`config.mk`:
```
export PLATFORM = asap7
export DESIGN_NAME = sig_router
export DESIGN_NICKNAME = d
export VERILOG_FILES = /design/src/rtl/sig_router.sv
export SDC_FILE = /design/constraint.sdc
export NUM_CORES = 1
export LEC_CHECK = 0
export ABC_CLOCK_PERIOD_IN_PS = 210
export BUFFER_PORTS_ARGS = -buffer_cell BUFx2_ASAP7_75t_R
export CAP_MARGIN = 20
export CORE_MARGIN = 1.5
export CORE_UTILIZATION = 30
export CORNER = BC
export DETAILED_ROUTE_END_ITERATION = 6
export PLACE_DENSITY = 0.69
export RECOVER_POWER = 100
export SYNTH_ARGS = -nofsm -noshare
export SYNTH_HDL_FRONTEND = slang
export SYNTH_SLANG_ARGS = --single-unit
export TNS_END_PERCENT = 30
```
`constraint.sdc`:
```
# times in ps, capacitances in fF
create_clock -name clk -period 210 [get_ports clk]
set_input_delay 31.5 -clock clk [delete_from_list [all_inputs] [get_ports clk]]
set_output_delay 31.5 -clock clk [all_outputs]
set_load 1 [all_outputs]
```
`src/rtl/sig_router.sv`:
```
// ----------------------------------------------------------------------------
// sig_router
//
// Routes one of NCH source channels (speaker bit, LED bus, 8 seg-display
// nibbles) to the board outputs. Every output is registered. Each channel
// switch inserts a speaker mute gap so the buzzer does not pop. Any select
// value >= NCH selects idle, which shows a banner on the digits.
//
// Optional feature macro: SIG_ROUTER_SCROLL_EN
//   defined   -> the idle banner rotates left one nibble every SCROLL_DIV cycles
//   undefined -> the idle banner is a static IDLE_MSG, no divider logic
//
// Ports:
//   clk        in   1           system clock
//   rst_n      in   1           asynchronous active-low reset
//   sel        in   SEL_W       channel select, >= NCH means idle
//   spk_in     in   NCH         speaker bit per channel (channel i at bit i)
//   led_in     in   NCH*LED_W   LED bus per channel (channel i at [i*LED_W +: LED_W])
//   dig_in     in   NCH*32      digit nibbles per channel (channel i at [i*32 +: 32])
//   speaker    out  1           routed speaker bit, forced low during the gap
//   led        out  LED_W       routed LED bus, 0 when idle
//   digits     out  32          nibbles p7..p0 for seg_display
//   active_ch  out  SEL_W       applied select, NCH when idle
//   muting     out  1           high while the mute gap runs
// ----------------------------------------------------------------------------
module sig_router #(
   parameter int          NCH         = 4,
   parameter int          SEL_W       = 3,
   parameter int          LED_W       = 8,
   parameter int          MUTE_CYCLES = 1000,
   parameter logic [31:0] IDLE_MSG    = 32'h6E77_0DDD,
   parameter int          SCROLL_DIV  = 50_000_000
) (
   input  logic                 clk,
   input  logic                 rst_n,
   input  logic [SEL_W-1:0]     sel,
   input  logic [NCH-1:0]       spk_in,
   input  logic [NCH*LED_W-1:0] led_in,
   input  logic [NCH*32-1:0]    dig_in,
   output logic                 speaker,
   output logic [LED_W-1:0]     led,
   output logic [31:0]          digits,
   output logic [SEL_W-1:0]     active_ch,
   output logic                 muting
);

   // Elaboration-time parameter sanity checks.
   if (NCH < 1 || NCH > 7) begin : g_bad_nch
      $error("sig_router: NCH must be in 1..7");
   end
   if ((2 ** SEL_W) <= NCH) begin : g_bad_sel_w
      $error("sig_router: SEL_W too narrow to encode the idle select");
   end
   if (MUTE_CYCLES < 0) begin : g_bad_mute
      $error("sig_router: MUTE_CYCLES must be >= 0");
   end
   if (SCROLL_DIV < 1) begin : g_bad_div
      $error("sig_router: SCROLL_DIV must be >= 1");
   end

   localparam logic [SEL_W-1:0] IDLE_SEL = SEL_W'(NCH);
   localparam int               CNT_W    = (MUTE_CYCLES > 1) ? $clog2(MUTE_CYCLES) : 1;
   localparam logic [CNT_W-1:0] CNT_LOAD = CNT_W'(MUTE_CYCLES - 1);

   typedef enum logic {
      RUN  = 1'b0,
      MUTE = 1'b1
   } state_t;

   state_t             state, state_d;
   logic [CNT_W-1:0]   cnt, cnt_d;
   logic [SEL_W-1:0]   sel_q, sel_n;
   logic               changed, idle_n;

   logic               spk_sel;
   logic [LED_W-1:0]   led_sel;
   logic [31:0]        dig_sel;

   logic               speaker_d;
   logic [LED_W-1:0]   led_d;
   logic [31:0]        digits_d;

`ifdef SIG_ROUTER_SCROLL_EN
   localparam int               DIV_W    = (SCROLL_DIV > 1) ? $clog2(SCROLL_DIV) : 1;
   localparam logic [DIV_W-1:0] DIV_LAST = DIV_W'(SCROLL_DIV - 1);

   logic [DIV_W-1:0]   div_q, div_d;
   logic [31:0]        banner_q, banner_d;
`endif

   // -------------------------------------------------------------------------
   // Next-state / next-output logic
   // -------------------------------------------------------------------------
   always_comb begin
      // NOTE: every variable gets a default first so no path leaves it
      // unassigned; that is what keeps always_comb from inferring a latch.
      state_d   = state;
      cnt_d     = cnt;
      spk_sel   = 1'b0;
      led_sel   = '0;
      dig_sel   = '0;

      // All idle codes collapse to one value, so hopping between two idle
      // codes never counts as a change.
      sel_n   = (sel >= IDLE_SEL) ? IDLE_SEL : sel;
      changed = (sel_n != sel_q);
      idle_n  = (sel_n == IDLE_SEL);

      // Mux by comparison so an idle select never indexes past the buses.
      for (int i = 0; i < NCH; i++) begin
         if (sel_n == SEL_W'(i)) begin
            spk_sel = spk_in[i];
            led_sel = led_in[i*LED_W +: LED_W];
            dig_sel = dig_in[i*32 +: 32];
         end
      end

      case (state)
         RUN: begin
            if (changed && (MUTE_CYCLES > 0)) begin
               state_d = MUTE;
               cnt_d   = CNT_LOAD;
            end
         end
         MUTE: begin
            if (changed) begin
               cnt_d = CNT_LOAD;  // a new switch restarts the full gap
            end else if (cnt == '0) begin
               state_d = RUN;
            end else begin
               cnt_d = cnt - CNT_W'(1);
            end
         end
         default: state_d = RUN;
      endcase

      // Outputs are computed from the next state so they register together
      // with it; spk_sel is already 0 for the idle select.
      speaker_d = (state_d == RUN) ? spk_sel : 1'b0;
      led_d     = led_sel;

`ifdef SIG_ROUTER_SCROLL_EN
      div_d    = div_q;
      banner_d = banner_q;
      if (idle_n) begin
         if (sel_q != IDLE_SEL) begin
            // Entering idle always starts the banner from the top.
            banner_d = IDLE_MSG;
            div_d    = '0;
         end else if (div_q == DIV_LAST) begin
            div_d    = '0;
            banner_d = {banner_q[27:0], banner_q[31:28]};
         end else begin
            div_d    = div_q + DIV_W'(1);
         end
      end
      digits_d = idle_n ? banner_d : dig_sel;
`else
      digits_d = idle_n ? IDLE_MSG : dig_sel;
`endif
   end

   // -------------------------------------------------------------------------
   // State and output registers
   // -------------------------------------------------------------------------
   // NOTE: sequential state uses non-blocking assignments so every register
   // samples the pre-edge values, independent of statement order.
   always_ff @(posedge clk or negedge rst_n) begin
      if (!rst_n) begin
         state   <= RUN;
         cnt     <= '0;
         sel_q   <= IDLE_SEL;
         speaker <= 1'b0;
         led     <= '0;
         digits  <= IDLE_MSG;
      end else begin
         state   <= state_d;
         cnt     <= cnt_d;
         sel_q   <= sel_n;
         speaker <= speaker_d;
         led     <= led_d;
         digits  <= digits_d;
      end
   end

`ifdef SIG_ROUTER_SCROLL_EN
   always_ff @(posedge clk or negedge rst_n) begin
      if (!rst_n) begin
         div_q    <= '0;
         banner_q <= IDLE_MSG;
      end else begin
         div_q    <= div_d;
         banner_q <= banner_d;
      end
   end
`endif

   // sel_q and state are registers themselves, so these outputs stay registered.
   assign active_ch = sel_q;
   assign muting    = (state == MUTE);

endmodule

```
==> results.py, run 1 <==
metrics = {
    "outcome": {
        "outcome": "complete, no violations",
    },
    "finish": {
        "antenna_cells_inserted": 0,
        "ratio_of_cells_with_drive_above_1_in_the_final_layout": 0.540,
        "area_growth_syn_to_layout_pct": 52.8,
        "layout.cells.non_filler": 692,
        "stdcell_area_sq_um": 67.5,
        "final_core_util": 0.470,
        "nets": 772,
    },
    "critical_path": {
        "critical-path-top-delay-family": "buffers and inverters",
        "timing.critical_path.from_type": "primary input",
        "cp_data_required_time_ps": 243,
        "delay_of_the_slowest_cell_on_the_worst_path_ps": 40,
        "cp_slowest_cell": "INVx1",
        "reg2reg_depth": 4,
        "cp_data_arrival_time_ps": 211,
        "critical_path_cell_count": 7,
        "critPathMaxFanout": 21,
        "endpoint_type_of_the_worst_setup_path": "register",
        "most_used_cell_along_the_critical_path": "BUFx2",
        "timing.critical_path.buf_inv": 4,
        "crit_path_cell_trace": "BUFx2 > INVx1 > AND3x1 > BUFx2 > AO32x1 > AO221x1 > BUFx2",
        "timing.setup.critical_path_class": "in -> reg",
    },
    "timing": {
        "finalHoldViolCount": 0,
        "finalWorstPathRequiredPeriod_ps": 178,
        "worst_hold_slack_ps": 0.0196,
        "finClkSkew_ps": 3.94,
        "finalSetupTns_ps": 0,
        "fmax_mhz": 5620,
        "rsz0062_at_grt": "false",
        "report.final.setup_viol": 0,
        "maxSlewViolCount": 0,
        "max_slew.worst_pin.slew_ps": 135,
        "timing.final.ws_setup_ps": 32.0,
        "max_slew_margin": 0.579,
        "post-route-period-util": 0.848,
    },
    "clocking": {
        "cts_sinks": 55,
        "cts.root.buffer_cell": "BUFx4",
        "htree_levels": 2,
        "worst_skew_pair.late_latency_ps": 45,
        "post_cts.repair.setup_buffers": 0,
        "tritoncts.num_buffers": 5,
        "cts.hold.buffers_added": 24,
        "clock_tree_from_tritoncts": "built",
        "cts.repair.resized": 0,
        "cts-root-to-sink-buffers": 2,
        "clkSlewWorstSetupHoldPaths_ps": 22,
    },
    "global_routing": {
        "global_route_wire_length_before_repair_mm": 2.14,
        "grt_max_degree": 33,
        "grt_pass1_vias": 4392,
        "gr-usage-all-layers": 0.0735,
        "grt_overflow_total": 0,
    },
    "drt": {
        "wirelength_mm": 1.45,
        "via_count": 4258,
        "avgViaCountPerCell": 6.15,
        "drc_errors_left": 0,
        "detailedRoute.firstPassIterationCount": 4,
        "initialDrtViolationCount": 162,
        "drt.antenna.violating_nets": 0,
        "detail_route.wl_per_cell_um": 2.10,
    },
    "place": {
        "post-dp-hpwl_mm": 1.23,
        "portBuffers": 213,
        "pre_cts_ws_ps": 20.1,
        "gp_congestion": 0.569,
        "post_dp_cell_area_sq_um": 63.7,
        "place_inst": 643,
    },
    "yosys": {
        "synthArstFlopShare": 1.00,
        "gate_count_after_technology_mapping": 298,
        "ys_warn_count": 1,
        "syn-mean-instance-area_sq_um": 0.148,
        "postSynth.topFlopCell": "DFFASRHQNx1",
        "yosys.cell_types.count": 33,
        "netlist_area_pre_place_sq_um": 44.2,
        "synth_sequential_area_ratio": 0.472,
        "yosys_register_bits": 55,
    },
    "hold_path": {
        "worst_hold_path.num_cells": 2,
        "worstHoldPathType": "in -> reg",
    },
    "die": {
        "initial_utilization": 0.308,
        "floorplan.die.height_um": 15.1,
        "core_region_area_sq_um": 144,
        "placement_rows": 44,
        "floorplan_die_area_sq_um": 229,
        "pin_count": 214,
        "die-width_um": 15.1,
    },
    "pwr": {
        "ir_worst_vdd_mv": 3.81,
        "p_total_uw": 822,
        "p_leak_nw": 32.4,
        "power_per_cell_area_mw_per_mm2": 12200,
    },
    "job": {
        "maxCapViolCount": 0,
    },
}
==> final timing paths <==
kind	from	to	slack, ps
worst max-delay path	sel[1]	digits[13]	32
worst min-delay path	sel[2]	active_ch[2]	0.02
worst max register to register	cnt[1]	cnt[4]	33
worst min register to register	cnt[9]	cnt[9]	39
max in group asynchronous	rst_n	digits[15]	126
min in group asynchronous	rst_n	digits[31]	12
==> layout make-up <==
class | count | area, sq um
Sequential cell | 55 | 20.8
Timing Repair Buffer | 264 | 19.3
Clock inverter | 1 | 0.0875
Multi-Input combinational cell | 171 | 19.2
Fill cell | 770 | 76.2
Clock buffer | 7 | 0.860
Inverter | 51 | 2.27
Tie cell | 55 | 2.41
Tap cell | 88 | 2.57
==> routing by layer <==
| layer | up-vias | GRT usage | wire [um] |
|---|---|---|---|
| M7 | - | 0 | 0 |
| M6 | 0 | 0 | 0 |
| M5 | 0 | 0.0429 | 157 |
| M4 | 131 | 0.0509 | 201 |
| M3 | 359 | 0.146 | 667 |
| M2 | 2124 | 0.123 | 426 |
| M1 | 1644 | - | - |
==> worst reg2reg max path: stages (launching register included) <==
cell and delay, ps:
DFFASRHQNx1 56, AND4x1 42, AO31x2 31, OA21x2 19, OA21x2 15
==> placed cells by master (no fill, tap or decap), types with 10 or more instances in the layout <==
cell type / netlist / final
TIEHIx1: 1 / 55
DFFASRHQNx1: 55 / 55
INVx1: 48 / 50
AO21x1: 36 / 36
AO222x2: 11 / 11
AND3x1: 12 / 12
AO32x1: 18 / 18
AO221x1: 27 / 27
BUFx2: 11 / 260
AND2x2: 21 / 21
OR2x2: 10 / 10
==> state kept, by name (all words and copies together), names as in the netlist <==
name,cells
digits,32
led,8
cnt,10
active_ch,3
speaker,1
muting,1
==> kinds of logic (layout without fill, tap and decap cells) <==
| kind of cell | count (synthesis) | count (layout) | share of synthesized area |
|---|---|---|---|
| AO/OA/AOI/OAI | 104 | 104 | 0.291 |
| buffers and inverters | 71 | 323 | 0.0927 |
| AND/OR/NAND/NOR | 64 | 64 | 0.132 |
| flip-flops | 55 | 55 | 0.472 |
| XOR/XNOR | 3 | 3 | 0.0115 |
| other | 1 | 55 | 0.000989 |
==> where the power goes <==
part | leakage, nW | total (mW) | switching [mW] | internal, mW
logic | 25.2 | 0.250 | 0.103 | 0.147
clock network | 0.750 | 0.226 | 0.123 | 0.103
registers | 6.47 | 0.345 | 0.00997 | 0.335
total | 32.4 | 0.822 | 0.236 | 0.586
==> cells in the mapped netlist (3+ instances only) <==
cell / count / share of area
AND2x2: 21 / 0.042
AND3x1: 12 / 0.024
AND4x1: 3 / 0.0069
AO21x1: 36 / 0.071
AO221x1: 27 / 0.089
AO221x2: 3 / 0.011
AO222x2: 11 / 0.044
AO32x1: 18 / 0.047
BUFx2: 11 / 0.018
BUFx3: 5 / 0.0099
BUFx6f: 3 / 0.0099
DFFASRHQNx1: 55 / 0.47
INVx1: 48 / 0.047
NAND2x1: 3 / 0.0059
NOR2x1: 5 / 0.0099
OR2x2: 10 / 0.020
OR3x1: 4 / 0.0079
(Power assumes the default switching activity.)
==> inputs of run 2 (changes only) <==
Settings changed: ABC_CLOCK_PERIOD_IN_PS 210 to 160, PLACE_DENSITY 0.69 to 0.71.
Clock period 210 ps to 160 ps, I/O delays scaled along.
==> results.py, run 2 (same netlist as run 1, synthesis figures left out) <==
metrics = {
    "clocking": {
        "cts-root-to-sink-buffers": 2,
        "cts_sinks": 55,
        "htree_levels": 2,
        "worst_skew_pair.late_latency_ps": 44,
        "cts.root.buffer_cell": "BUFx4",
        "tritoncts.num_buffers": 5,
        "clkSlewWorstSetupHoldPaths_ps": 22,
        "clock_tree_from_tritoncts": "built",
    },
    "drt": {
        "wirelength_mm": 1.47,
        "initialDrtViolationCount": 139,
        "drt.antenna.violating_nets": 0,
        "detail_route.wirelength.m2_um": 477,
        "detail_route.wl_per_cell_um": 2.03,
        "via_count": 4430,
        "avgViaCountPerCell": 6.11,
        "m4RoutedLength_um": 185,
        "dr_wl_m3_um": 662,
        "drc_errors_left": 0,
        "detailedRoute.firstPassIterationCount": 4,
    },
    "timing": {
        "rsz0062_at_grt": "true",
        "max_slew.worst_pin.slew_ps": 85.3,
        "fmax_mhz": 6290,
        "report.final.setup_viol": 0,
        "post-route-period-util": 0.994,
        "finClkSkew_ps": 3.06,
        "max_slew_margin": 0.733,
        "finalSetupTns_ps": 0,
        "maxSlewViolCount": 0,
        "finalWorstPathRequiredPeriod_ps": 159,
        "finalHoldViolCount": 0,
    },
    "pwr": {
        "p_total_mw": 1.10,
        "power_per_cell_area_mw_per_mm2": 15700,
        "p_leak_nw": 34.9,
        "ir_worst_vdd_mv": 4.56,
    },
    "finish": {
        "final_core_util": 0.489,
        "antenna_cells_inserted": 0,
        "layout.cells.most_common_list": "276 x BUFx2, 55 x DFFASRHQNx1, 55 x TIEHIx1",
        "flip_flop_count_of_the_largest_register_after_layout": 32,
        "ratio_of_cells_with_drive_above_1_in_the_final_layout": 0.570,
        "biggestRegsByFlops": "digits x32, cnt x10, led x8",
        "area_growth_syn_to_layout_pct": 59.1,
        "most_common_library_cell_in_the_layout_ignoring_fill_and_taps": "BUFx2",
        "layout.cells.non_filler": 725,
        "fillCellCount": 718,
        "largest-register": "digits",
        "nets": 806,
    },
    "critical_path": {
        "timing.critical_path.from_type": "register",
        "timing.reg2reg.setup_slack_ps": 0.9,
        "timing.rr.start": "cnt[0]",
        "cp_data_arrival_time_ps": 192,
        "timing.setup.critical_path_class": "reg -> reg",
        "setup.worst_path.start": "cnt[0]",
        "critPathMaxFanout": 6,
        "cp_data_required_time_ps": 192,
        "endpoint_type_of_the_worst_setup_path": "register",
    },
    "die": {
        "floorplan.die.height_um": 15.1,
        "initial_utilization": 0.308,
        "floorplan_die_area_sq_um": 229,
        "placement_rows": 44,
        "pin_count": 214,
        "core_region_area_sq_um": 144,
        "die-width_um": 15.1,
    },
    "global_routing": {
        "gr-usage-all-layers": 0.0753,
        "grt_max_degree": 28,
        "grt_pass1_vias": 4504,
        "global_route_wire_length_before_repair_mm": 2.21,
        "grt_overflow_total": 0,
    },
    "place": {
        "gp_congestion": 0.585,
        "portBuffers": 213,
        "place_inst": 663,
        "post-dp-hpwl_mm": 1.23,
    },
    "hold_path": {
        "worstHoldPathType": "in -> reg",
        "worst_hold_startpoint": "dig_in[91]",
    },
    "job": {
        "maxCapViolCount": 0,
    },
    "outcome": {
        "outcome": "complete, no violations",
    },
}
==> run 2: cell count changes in the layout (fill, tap and decap cells not counted) <==
| cell | before | now |
|---|---|---|
| BUFx2 | 260 | 276 |
| AND4x2 | 0 | 1 |
| AND3x2 | 2 | 3 |
| BUFx3 | 4 | 22 |
| INVx2 | 0 | 2 |
| AND3x1 | 12 | 11 |
| INVx1 | 50 | 48 |
| INVx4 | 2 | 1 |
| BUFx12 | 0 | 1 |
| BUFx8 | 2 | 1 |
| AND4x1 | 4 | 3 |
==> run 2: final timing paths <==
kind                                   end  depth (start not counted)
worst min-delay path            digits[27]                          3
worst max register to register      cnt[0]                          4
worst min register to register      cnt[9]                          1
max in group asynchronous        digits[4]                          3
min in group asynchronous       digits[12]                          3
worst max-delay path                cnt[0]                          4
==> run 2: final cells by class <==
class,count,area (sq um),share of cell area
inverter,51,2.30,0.0328
tap,88,2.57,0.0365
sequential,55,20.8,0.296
multi-input combinational,171,19.2,0.273
timing repair buffer,298,22.0,0.313
tie,55,2.41,0.0342
clock buffer,7,0.919,0.0131
==> run 2: per-layer routing <==
| layer | global-route usage | part of all wire |
|---|---|---|
| M7 | 0 | 0 |
| M6 | 0 | 0 |
| M5 | 0.0401 | 0.099 |
| M4 | 0.0392 | 0.13 |
| M3 | 0.151 | 0.45 |
| M2 | 0.139 | 0.32 |
==> run 2: power by group <==
group	switching, mW	total [mW]	internal, mW	leakage, nW
clock	0.151	0.297	0.146	0.761
combinational	0.143	0.356	0.212	27.7
sequential	0.0120	0.452	0.440	6.47
total	0.307	1.10	0.798	34.9
==> run 2: stage by stage <==
stage	area [sq um]	worst slack (ps)	hold WS, ps
2_1_floorplan	46.6	-1.52	-1.79
3_3_place_gp	65.6	5.39	32.9
3_5_place_dp	65.6	3.35	33.6
4_1_cts	70.5	0.357	3.49
5_1_grt	70.3	-2.94	2.39
6_report	70.3	0.927	3.89
==> run 2: worst max-delay path, cell delays in order (launching register included) <==
cell         delay (ps)
DFFASRHQNx1          51
AND4x2               37
AO31x2               24
XNOR2x2              28
NAND2x1               7
==> run 2: repair_timing <==
item | in CTS | in global routing
endpoints found under the setup margin | 1 | 8
pin swaps | 0 | 4
cloned | 0 | 0
setup buffers | 0 | 1
hold buffers | 54 | 0
gates resized for setup | 1 | 2
hold endpoints to repair | 45 | 0
